File: config.mk
export PLATFORM = asap7
export DESIGN_NAME = mem_arbiter
export DESIGN_NICKNAME = d
export VERILOG_FILES = /design/src/rtl/drf_pkg.sv /design/src/rtl/mem_arb_pick.sv /design/src/rtl/mem_arbiter.sv
export SDC_FILE = /design/constraint.sdc
export NUM_CORES = 1
export LEC_CHECK = 0
export ABC_AREA = 1
export BUFFER_PORTS_ARGS = -buffer_cell BUFx2_ASAP7_75t_R
export CAP_MARGIN = 20
export CORE_ASPECT_RATIO = 1.5
export CORE_MARGIN = 1.5
export CORE_UTILIZATION = 25
export CORNER = BC
export DETAILED_ROUTE_END_ITERATION = 7
export MAX_ROUTING_LAYER = M5
export SYNTH_ARGS = -nofsm -noshare
export SYNTH_HDL_FRONTEND = slang
export SYNTH_SLANG_ARGS = --single-unit
export TNS_END_PERCENT = 1
File: constraint.sdc
# times in ps, capacitances in fF
create_clock -name clk -period 190 [get_ports clk]
set_input_delay 28.5 -clock clk [delete_from_list [all_inputs] [get_ports clk]]
set_output_delay 28.5 -clock clk [all_outputs]
set_load 5 [all_outputs]
File: src/rtl/drf_pkg.sv
// Shared constants for the data-memory arbiter: FSM state encoding and requester IDs.
package drf_pkg;

  typedef enum logic [1:0] {
    ST_IDLE   = 2'd0,
    ST_ADDR   = 2'd1,
    ST_ACCESS = 2'd2,
    ST_DONE   = 2'd3
  } arb_state_e;

  localparam logic REQ_CU = 1'b0;  // control unit
  localparam logic REQ_LD = 1'b1;  // loader / debug requester

endpackage

File: src/rtl/mem_arb_pick.sv
// Combinational winner selection. On contention the requester not granted last wins;
// tying last_i to REQ_LD turns this into fixed priority for requester 0.
module mem_arb_pick
  import drf_pkg::*;
(
  input  logic req0_i,
  input  logic req1_i,
  input  logic last_i,
  output logic win_o,
  output logic vld_o
);

  always_comb begin
    vld_o = req0_i | req1_i;
    if (req0_i && req1_i) win_o = ~last_i;
    else if (req1_i)      win_o = REQ_LD;
    else                  win_o = REQ_CU;
  end

endmodule

File: src/rtl/mem_arbiter.sv
// Two-requester data-memory arbiter, one access per 4 cycles (IDLE/ADDR/ACCESS/DONE).
// Define MEM_ARB_RR_EN for round-robin contention; default is fixed priority to req0.
module mem_arbiter
  import drf_pkg::*;
#(
  parameter int ADDR_W = 10,
  parameter int DATA_W = 8
) (
  input  logic              clk,
  input  logic              rst_n,
  input  logic              req0,
  input  logic              req1,
  input  logic              we0,
  input  logic              we1,
  input  logic [ADDR_W-1:0] addr0,
  input  logic [ADDR_W-1:0] addr1,
  input  logic [DATA_W-1:0] wdata0,
  input  logic [DATA_W-1:0] wdata1,
  output logic              gnt0,
  output logic              gnt1,
  output logic              ack0,
  output logic              ack1,
  output logic [DATA_W-1:0] rdata,
  output logic [ADDR_W-1:0] mem_addr,
  output logic [DATA_W-1:0] mem_wdata,
  input  logic [DATA_W-1:0] mem_rdata,
  output logic              mem_addr_wr_en,
  output logic              mem_read_en,
  output logic              mem_wr_en,
  output logic              busy
);

  arb_state_e state_q;
  logic       we_q;
  logic       win;
  logic       win_vld;
  logic       last_win;

  mem_arb_pick u_pick (
    .req0_i (req0),
    .req1_i (req1),
    .last_i (last_win),
    .win_o  (win),
    .vld_o  (win_vld)
  );

`ifdef MEM_ARB_RR_EN
  always_ff @(posedge clk or negedge rst_n) begin
    if (!rst_n)                                last_win <= REQ_LD;
    else if (state_q == ST_IDLE && win_vld)    last_win <= win;
  end
`else
  assign last_win = REQ_LD;
`endif

  // Outputs are registered alongside the state so each one is a clean flop.
  always_ff @(posedge clk or negedge rst_n) begin
    if (!rst_n) begin
      state_q        <= ST_IDLE;
      we_q           <= 1'b0;
      gnt0           <= 1'b0;
      gnt1           <= 1'b0;
      ack0           <= 1'b0;
      ack1           <= 1'b0;
      busy           <= 1'b0;
      rdata          <= '0;
      mem_addr       <= '0;
      mem_wdata      <= '0;
      mem_addr_wr_en <= 1'b0;
      mem_read_en    <= 1'b0;
      mem_wr_en      <= 1'b0;
    end else begin
      case (state_q)
        ST_IDLE: begin
          if (win_vld) begin
            state_q        <= ST_ADDR;
            we_q           <= (win == REQ_LD) ? we1    : we0;
            mem_addr       <= (win == REQ_LD) ? addr1  : addr0;
            mem_wdata      <= (win == REQ_LD) ? wdata1 : wdata0;
            gnt0           <= (win == REQ_CU);
            gnt1           <= (win == REQ_LD);
            busy           <= 1'b1;
            mem_addr_wr_en <= 1'b1;
          end
        end
        ST_ADDR: begin
          state_q        <= ST_ACCESS;
          mem_addr_wr_en <= 1'b0;
          mem_read_en    <= ~we_q;
          mem_wr_en      <= we_q;
        end
        ST_ACCESS: begin
          state_q     <= ST_DONE;
          mem_read_en <= 1'b0;
          mem_wr_en   <= 1'b0;
          if (!we_q) rdata <= mem_rdata;
          ack0        <= gnt0;
          ack1        <= gnt1;
        end
        ST_DONE: begin
          state_q <= ST_IDLE;
          ack0    <= 1'b0;
          ack1    <= 1'b0;
          gnt0    <= 1'b0;
          gnt1    <= 1'b0;
          busy    <= 1'b0;
        end
        default: state_q <= ST_IDLE;
      endcase
    end
  end

endmodule

==> flow_summary.toml, run 1 <==
[power]
pwr-share-clk_pct = 10.3
vdd_ir_drop_max_v = 0.00865
static-leakage-power_uw = 0.0183
power_report.internal_total_uw = 984
fin_total_pwr_uw = 1810
power_frac_seq_pct = 32.9
pwr_density_cell_nw_per_um2 = 41900
power_frac_comb_pct = 56.8
p_switching_uw = 828
sw_frac_of_total_pct = 45.7

[worst_setup_path]
worstPathRequired_ps = 227
critical_path_arrival_ps = 208
worstReg2RegStart = "state_q[1]"
worst_r2r_path_depth = 4
worstSetupPathType = "register to register"
cp_max_fanout = 21
ff2ff_setup_slack_ps = 19
worst_setup_ep_type = "register"
r2r_end = "mem_wdata[5]"
crit_path_end = "mem_wdata[5]"
cp-startpoint = "state_q[1]"
setup.worst_path.start_class = "register"

[die]
horiz_die_dim_microns = 12.1
floorplan.die.height_microns = 16.6
rows = 50
core_area_sq_um = 122
starting_density_of_the_core_pct = 25.3
ios = 84
die_area_sq_um = 201

[global_route]
globalRouteTotalUtil_pct = 6.20
grt_pass1_wl_mm = 1.23
first_global_vias = 2433
gr-total-overflow = 0
grt_start_max_net_pins = 38

[timing]
tightestPinTransition_ps = 120
finalWorstPathRequiredPeriod_ps = 171
setup_viol_count_final = 0
layout_worst_path_cycle_share_pct = 90.0
fmax_ghz = 5.85
worst_slew_margin_rel_pct = 62.4
rsz0062_at_grt = "no"
slew_violations = 0
setup_slack_ps = 18.9
setup_tns_ps = 0
timing.final.hold_violations = 0
finalClockSkew_ps = 2.31

[cts]
tritoncts_num_sinks = 37
cts_made_buffers = 5
cts-root-buf = "BUFx4_ASAP7_75t_R"
clk_pin_slew_worst_paths_ps = 16
cts_htree_levels = 2
cts_setup_buffers = 0
cts-root-to-sink-buffers = 2
postCtsResizedCells = 0
clock_tree_from_tritoncts = "done"
hold_buffers = 25
worstSkewPairLatency_ps = 41

[detailed_routing]
first_pass_iters = 2
wl_microns = 762
dr.first_iter.drc_count = 36
drc_errors = 0
route.vias.total = 2388
detail_route.vias_per_cell = 4.98
detail_route.wl_per_cell_microns = 1.59
postRouteAntennaNets = 0

[synthesis]
netlist_area_sq_um = 31.0
post_synth_fa_ha_maj_area_fraction_pct = 0
synthDistinctLibCells = 20
compound_gate_fraction_of_synth_area_pct = 24.0
post_synthesis_average_cell_area_sq_um = 0.132
synth-seq-area-share_pct = 45.3
ys_ff_latch = 37
synth-warning-count = 1
syn-instance-count = 234
synth_comb_area_leader = "compound AO/OA/AOI/OAI gates"
synthXorXnorAreaFrac_pct = 0.518
simple_gate_area_share_of_the_yosys_netlist_pct = 18.1

[final_layout]
highest_count_cells_in_the_layout_ignoring_fill_and_taps = "BUFx2_ASAP7_75t_R, INVx1_ASAP7_75t_R, AO21x1_ASAP7_75t_R"
multi_input_area_sq_um = 13.2
antenna_cells_inserted = 0
final_common_cell = "BUFx2_ASAP7_75t_R"
finalNonFillerCells = 480
syn_to_final_growth_pct = 39.8
finalInstanceArea_sq_um = 43.3
final_nets = 430
layout.area.seq_sq_um = 14.0
post_route_cells_drive_above_1_share_pct = 35.0
layout.filler_cells = 631

[place]
finalWeightedCongestion = 0.558
placed_area_sq_um = 40.6
dp_worst_setup_slack_ps = 20.0
placedCellCount = 447
io_buffer_count = 83
place_hpwl_microns = 602

[outcome]
outcome = "finished, final reports clean"

[min_path]
holdCritPathClass = "input port to register"

[run]
max_cap_violations = 0
## worst min-delay path by stage
| stage | from | endpoint | cells after the start |
|---|---|---|---|
| detailed placement | mem_read_en | mem_read_en | 1 |
| CTS | we1 | we_q | 3 |
| floorplan | rst_n | ack0 | 0 |
| global placement | mem_read_en | mem_read_en | 1 |
| finish | addr1[4] | mem_addr[4] | 3 |
| global route | addr1[4] | mem_addr[4] | 3 |
## state kept, by name (all words and copies together) (netlist names), 2 cells and up
| register | cells |
|---|---|
| rdata | 8 |
| mem_addr | 10 |
| state_q | 2 |
| mem_wdata | 8 |
## routing by layer
layer	global-route usage [%]	routed length [microns]	vias up
M1	-	-	970
M3	9.86	371	140
M7	-	0	-
M2	9.81	292	1239
M4	1.98	65	39
M6	-	0	0
M5	1.49	32	0
## cell usage after synthesis, drive strengths merged
master     instances  area share, %
AO21              40             11
DFFASRHQN         37             45
XOR2               1           0.52
OR2                2           0.66
NOR2              24            7.2
OAI22              2           0.94
NAND2             35             10
AO22               2           0.85
OAI21             29             11
BUF               14            5.1
TIEHI              1           0.14
INV               47            6.8
## critical path: stages (launching register included)
cell	delay, ps
DFFASRHQNx1_ASAP7_75t_R	66
NAND2x2_ASAP7_75t_R	23
NOR2x2_ASAP7_75t_R	40
NAND2x1_ASAP7_75t_R	24
OAI21x1_ASAP7_75t_R	9
## logic make-up after synthesis
family | count (synthesis)
xor+xnor | 1
buf+inv | 61
simple gates | 61
compound gates | 73
flops | 37
other cells | 1
## area by class of cell
| type | count | area share (%) |
|---|---|---|
| Sequential cell | 37 | 32.4 |
| Multi-Input combinational cell | 135 | 30.5 |
| Timing Repair Buffer | 117 | 20.0 |
| Tap cell | 100 | 6.74 |
| Inverter | 47 | 4.85 |
| Tie cell | 37 | 3.74 |
| Clock buffer | 7 | 1.75 |
## through the flow
step | hold slack [ps] | utilization, %
2_1_floorplan | 11.6 | -
3_3_place_gp | 38.0 | 33.2
3_5_place_dp | 38.4 | 33.2
4_1_cts | 0.277 | 35.3
5_1_grt | 0.388 | 35.3
6_report | 1.80 | 35.3
## power by group through the flow
stage | logic [uW] | clock network (uW) | registers (uW)
2_1_floorplan | 846 | 0 | 582
5_1_grt | 1080 | 202 | 604
6_report | 1030 | 187 | 596
4_1_cts | 1050 | 192 | 598
3_5_place_dp | 1030 | 0 | 606
3_3_place_gp | 1020 | 0 | 603
Power figures use the tool's default switching activity.
==> run 2, diff against run 1 <==
--- a/config.mk
+++ b/config.mk
@@ -14,6 +14,7 @@
 export CORNER = BC
 export DETAILED_ROUTE_END_ITERATION = 7
 export MAX_ROUTING_LAYER = M5
+export RECOVER_POWER = 50
 export SYNTH_ARGS = -nofsm -noshare
 export SYNTH_HDL_FRONTEND = slang
 export SYNTH_SLANG_ARGS = --single-unit
==> flow_summary.toml, run 2 (synthesis results as in run 1) <==
[final_layout]
max_flop_register = "mem_addr"
syn_to_final_growth_pct = 39.7
multi_input_area_sq_um = 13.2
post_route_cells_drive_above_1_share_pct = 34.7
utilization_after_layout_pct = 35.3
final_nets = 430
layout.area.seq_sq_um = 14.0
final_common_cell = "BUFx2_ASAP7_75t_R"
biggestRegsByFlops = "mem_addr: 10 flops, mem_wdata: 8 flops, rdata: 8 flops"
highest_count_cells_in_the_layout_ignoring_fill_and_taps = "BUFx2_ASAP7_75t_R, INVx1_ASAP7_75t_R, AO21x1_ASAP7_75t_R"
largest_reg_flops = 10
antenna_cells_inserted = 0
layout.filler_cells = 632

[cts]
cts_setup_buffers = 0
tritoncts_num_sinks = 37
cts_htree_levels = 2
cts-root-to-sink-buffers = 2
clock_tree_from_tritoncts = "done"
postCtsResizedCells = 0
clk_pin_slew_worst_paths_ps = 16
cts_made_buffers = 5
cts-root-buf = "BUFx4_ASAP7_75t_R"
worstSkewPairLatency_ps = 41

[die]
ios = 84
starting_density_of_the_core_pct = 25.3
rows = 50
core_area_sq_um = 122
floorplan.die.height_microns = 16.6
die_area_sq_um = 201
horiz_die_dim_microns = 12.1

[detailed_routing]
postRouteAntennaNets = 0
drc_errors = 0
detail_route.vias_per_cell = 4.97
detail_route.wl_per_cell_microns = 1.59
route.vias.total = 2386
dr.first_iter.drc_count = 36
first_pass_iters = 2
wl_microns = 761

[run]
max_cap_violations = 0

[timing]
worst_slew_margin_rel_pct = 62.4
fmax_ghz = 5.71
tightestPinTransition_ps = 120
finalClockSkew_ps = 1.74
layout_worst_path_cycle_share_pct = 92.2
setup_slack_ps = 14.8
setup_tns_ps = 0
setup_viol_count_final = 0
slew_violations = 0
rsz0062_at_grt = "no"
timing.final.hold_violations = 0
finalWorstPathRequiredPeriod_ps = 175

[worst_setup_path]
cp_max_fanout = 16
ff2ff_setup_slack_ps = 15
cp-startpoint = "state_q[0]"
worstReg2RegStart = "state_q[0]"
critical_path_arrival_ps = 203
worst_setup_ep_type = "register"
worstPathRequired_ps = 217
worstSetupPathType = "register to register"
worst_r2r_path_depth = 5
r2r_end = "rdata[4]"
setup.worst_path.start_class = "register"

[power]
static-leakage-power_uw = 0.0183
pwr_density_cell_nw_per_um2 = 41800
vdd_ir_drop_max_v = 0.00863

[place]
place_hpwl_microns = 602
dp_worst_setup_slack_ps = 20.0
finalWeightedCongestion = 0.558
io_buffer_count = 83

[outcome]
outcome = "finished, final reports clean"

[global_route]
globalRouteTotalUtil_pct = 6.20
first_global_vias = 2433
gr-total-overflow = 0
grt_pass1_wl_mm = 1.23
grt_start_max_net_pins = 38

[min_path]
timing.hold.worst_endpoint = "mem_addr[4]"
whs_path_depth = 3
min_from = "addr1[4]"
holdCritPathClass = "input port to register"
==> run 2: changes by cell type in the layout (fill, tap and decap cells not counted) <==
cell | previous run | this run
INVx1_ASAP7_75t_R | 45 | 46
INVx3_ASAP7_75t_R | 1 | 0
==> run 2: routing by layer <==
| metal | share of wire [%] | up-vias | track usage (%) | wire, microns |
|---|---|---|---|---|
| M6 | 0 | 0 | - | 0 |
| M5 | 4.2 | 0 | 1.49 | 32 |
| M4 | 8.8 | 39 | 1.98 | 67 |
| M7 | 0 | - | - | 0 |
| M2 | 38 | 1235 | 9.81 | 291 |
| M1 | - | 970 | - | - |
| M3 | 49 | 142 | 9.86 | 370 |
==> run 2: per-stage QoR <==
stage	power (uW)	hold slack, ps	std cells	cell area, sq um
after floorplan	1430	11.6	270	32.5
after global placement	1630	38.0	447	40.6
after detailed placement	1640	38.4	447	40.6
after CTS	1830	0.277	479	43.2
after global routing	1890	0.388	480	43.2
final	1810	1.80	480	43.2
==> run 2: layout make-up <==
class | instances | area share (%)
flip-flops and latches | 37 | 32.4
well taps | 100 | 6.75
repair buffers | 117 | 20.0
tie cells | 37 | 3.74
clock buffers | 7 | 1.75
multi-input cells | 135 | 30.5
inverters | 47 | 4.79
==> run 2: worst max path at each step <==
stage | endpoint | cells past startpoint | slack [ps]
final | rdata[4] | 5 | 15
after detailed placement | mem_addr[8] | 4 | 20
after floorplan | rdata[3] | 6 | 40
after global routing | rdata[4] | 5 | 9
after CTS | mem_addr[6] | 4 | 17
after global placement | mem_addr[8] | 4 | 23
==> run 2: where the power goes <==
| part | internal (uW) | switching (uW) | leakage, uW |
|---|---|---|---|
| sequential | 503 | 90.8 | 0.00422 |
| combinational | 387 | 642 | 0.0135 |
| clock | 93.4 | 92.9 | 0.000576 |
==> run 2: what timing repair did <==
| item | 4_1_cts | 5_1_grt |
|---|---|---|
| hold buffers | 25 | 1 |
| hold endpoints to repair | 25 | 1 |
| endpoints found under the setup margin | 0 | 0 |
==> run 2: worst max-delay path: stages (launching register included) <==
cell and delay, ps:
DFFASRHQNx1_ASAP7_75t_R 56, INVx1_ASAP7_75t_R 26, NOR2x2_ASAP7_75t_R 15, NAND2x2_ASAP7_75t_R 33
NAND2x1_ASAP7_75t_R 15, OAI21x1_ASAP7_75t_R 8
==> run 3, diff against run 2 <==
==> constraint.sdc (replaced) <==
# times in ps, capacitances in fF
create_clock -name clk -period 190 [get_ports clk]
set_input_delay 19 -clock clk [delete_from_list [all_inputs] [get_ports clk]]
set_output_delay 19 -clock clk [all_outputs]
set_load 5 [all_outputs]
==> flow_summary.toml, run 3 (synthesis results as in run 1) <==
[outcome]
outcome = "finished, final reports clean"

[worst_setup_path]
cp_max_fanout = 13
critical_path_arrival_ps = 215
setup.worst_path.start_class = "register"
critical_path.top_delay_family = "flip-flops"
worstSetupPathType = "register to register"
worstPathRequired_ps = 221
worst_path_max_delay_cell = "DFFASRHQNx1_ASAP7_75t_R"
path_cells = "NAND2x2 -> INVx1 -> BUFx3 -> AO21x1 -> OAI21x1 -> BUFx2"
worst-path-buf-inv = 3
timing.critical_path.slowest_cell_delay_ps = 66
worst_setup_ep_type = "register"

[place]
placedCellCount = 446
dp_worst_setup_slack_ps = 20.1
placed_area_sq_um = 40.5
finalWeightedCongestion = 0.562
place_hpwl_microns = 596
io_buffer_count = 83

[final_layout]
finalNonFillerCells = 503
finalInstanceArea_sq_um = 44.9
syn_to_final_growth_pct = 45.1
max_flop_register = "mem_addr"
largest_reg_flops = 10
antenna_cells_inserted = 0
highest_count_cells_in_the_layout_ignoring_fill_and_taps = "BUFx2_ASAP7_75t_R, INVx1_ASAP7_75t_R, AO21x1_ASAP7_75t_R"
biggestRegsByFlops = "mem_addr: 10 flops, mem_wdata: 8 flops, rdata: 8 flops"
final_nets = 452
final_common_cell = "BUFx2_ASAP7_75t_R"
post_route_cells_drive_above_1_share_pct = 38.2

[global_route]
grt_pass1_wl_mm = 1.24
grt_start_max_net_pins = 38
first_global_vias = 2508
globalRouteTotalUtil_pct = 6.24
gr-total-overflow = 0

[timing]
slew_violations = 0
finalWorstPathRequiredPeriod_ps = 184
worst_slew_margin_rel_pct = 60.7
setup_viol_count_final = 0
setup_tns_ps = 0
layout_worst_path_cycle_share_pct = 96.9
finalClockSkew_ps = 1.90
timing.final.hold_violations = 0
setup_slack_ps = 5.86
finalHoldWorstSlack_ps = 1.51
rsz0062_at_grt = "no"
tightestPinTransition_ps = 126
fmax_ghz = 5.43

[die]
ios = 84
core_area_sq_um = 122
die_area_sq_um = 201
horiz_die_dim_microns = 12.1
floorplan.die.height_microns = 16.6
rows = 50
starting_density_of_the_core_pct = 25.3

[detailed_routing]
wl_microns = 798
route.vias.total = 2540
postRouteAntennaNets = 0
detail_route.vias_per_cell = 5.05
first_pass_iters = 3
drc_errors = 0
detail_route.wl_per_cell_microns = 1.59
dr.first_iter.drc_count = 35

[cts]
cts_htree_levels = 2
worstSkewPairLatency_ps = 41
cts_made_buffers = 5
cts-root-to-sink-buffers = 2
cts-root-buf = "BUFx4_ASAP7_75t_R"
clock_tree_from_tritoncts = "done"
tritoncts_num_sinks = 37
clk_pin_slew_worst_paths_ps = 17
cts_setup_buffers = 0
postCtsResizedCells = 0

[power]
pwr_density_cell_nw_per_um2 = 41600
static-leakage-power_uw = 0.0192
vdd_ir_drop_max_v = 0.00787

[run]
max_cap_violations = 0

[min_path]
holdCritPathClass = "input port to register"
[run 3: changes by cell type in the layout (fill, tap and decap cells not counted), sizes merged]
cell	change
BUF	+21
INV	+1
NOR2	+1
[run 3: repair_timing]
action	CTS	global route
hold endpoints to repair	32	0
endpoints found under the setup margin	0	1
hold buffers	48	0
[run 3: area by class of cell]
| type | instances | area [sq um] |
|---|---|---|
| multi-input combinational | 136 | 13.3 |
| timing repair buffer | 138 | 10.2 |
| clock buffer | 7 | 0.758 |
| inverter | 47 | 2.07 |
| fill | 646 | 77.6 |
| tap | 100 | 2.92 |
| clock inverter | 1 | 0.0729 |
| sequential | 37 | 14.0 |
| tie | 37 | 1.62 |
[run 3: path summary, 6_finish.rpt]
| path | start | endpoint | slack [ps] | cells after the start |
|---|---|---|---|---|
| max in group asynchronous | rst_n | mem_addr[8] | 154 | 2 |
| max | state_q[1] | mem_addr[0] | 6 | 6 |
| min in group asynchronous | rst_n | ack0 | 11 | 2 |
| min reg2reg | mem_read_en | mem_read_en | 39 | 1 |
| max reg2reg | state_q[1] | mem_addr[0] | 6 | 6 |
| min | addr0[4] | mem_addr[4] | 2 | 4 |
[run 3: metrics by stage]
step	util [%]	total power, uW
2_1_floorplan	-	1430
3_3_place_gp	33.1	1630
3_5_place_dp	33.1	1640
4_1_cts	36.6	1890
5_1_grt	36.7	1950
6_report	36.7	1870
[run 3: report_power, final]
group	total [uW]	switching, uW	leakage (uW)	internal (uW)
Combinational	1080	659	0.0144	420
Clock	197	101	0.000625	96.1
Sequential	594	90.4	0.00422	503
Total	1870	850	0.0192	1020
[run 3: routing by layer]
metal  wire length (microns)  up-vias  share of wire, %  global-route usage (%)
M1                         -     1016                 -                       -
M2                       293     1349                37                    9.56
M3                       401      137                50                    10.0
M4                        71       38               8.9                    2.12
M5                        33        0               4.1                    1.59
M6                         0        0                 0                       -
M7                         0        -                 0                       -
[run 3: worst reg2reg max path, stage by stage (launching register included)]
cell and delay (ps):
DFFASRHQNx1_ASAP7_75t_R 66, NAND2x2_ASAP7_75t_R 27, INVx1_ASAP7_75t_R 13, BUFx3_ASAP7_75t_R 24, AO21x1_ASAP7_75t_R 23, OAI21x1_ASAP7_75t_R 6, BUFx2_ASAP7_75t_R 14
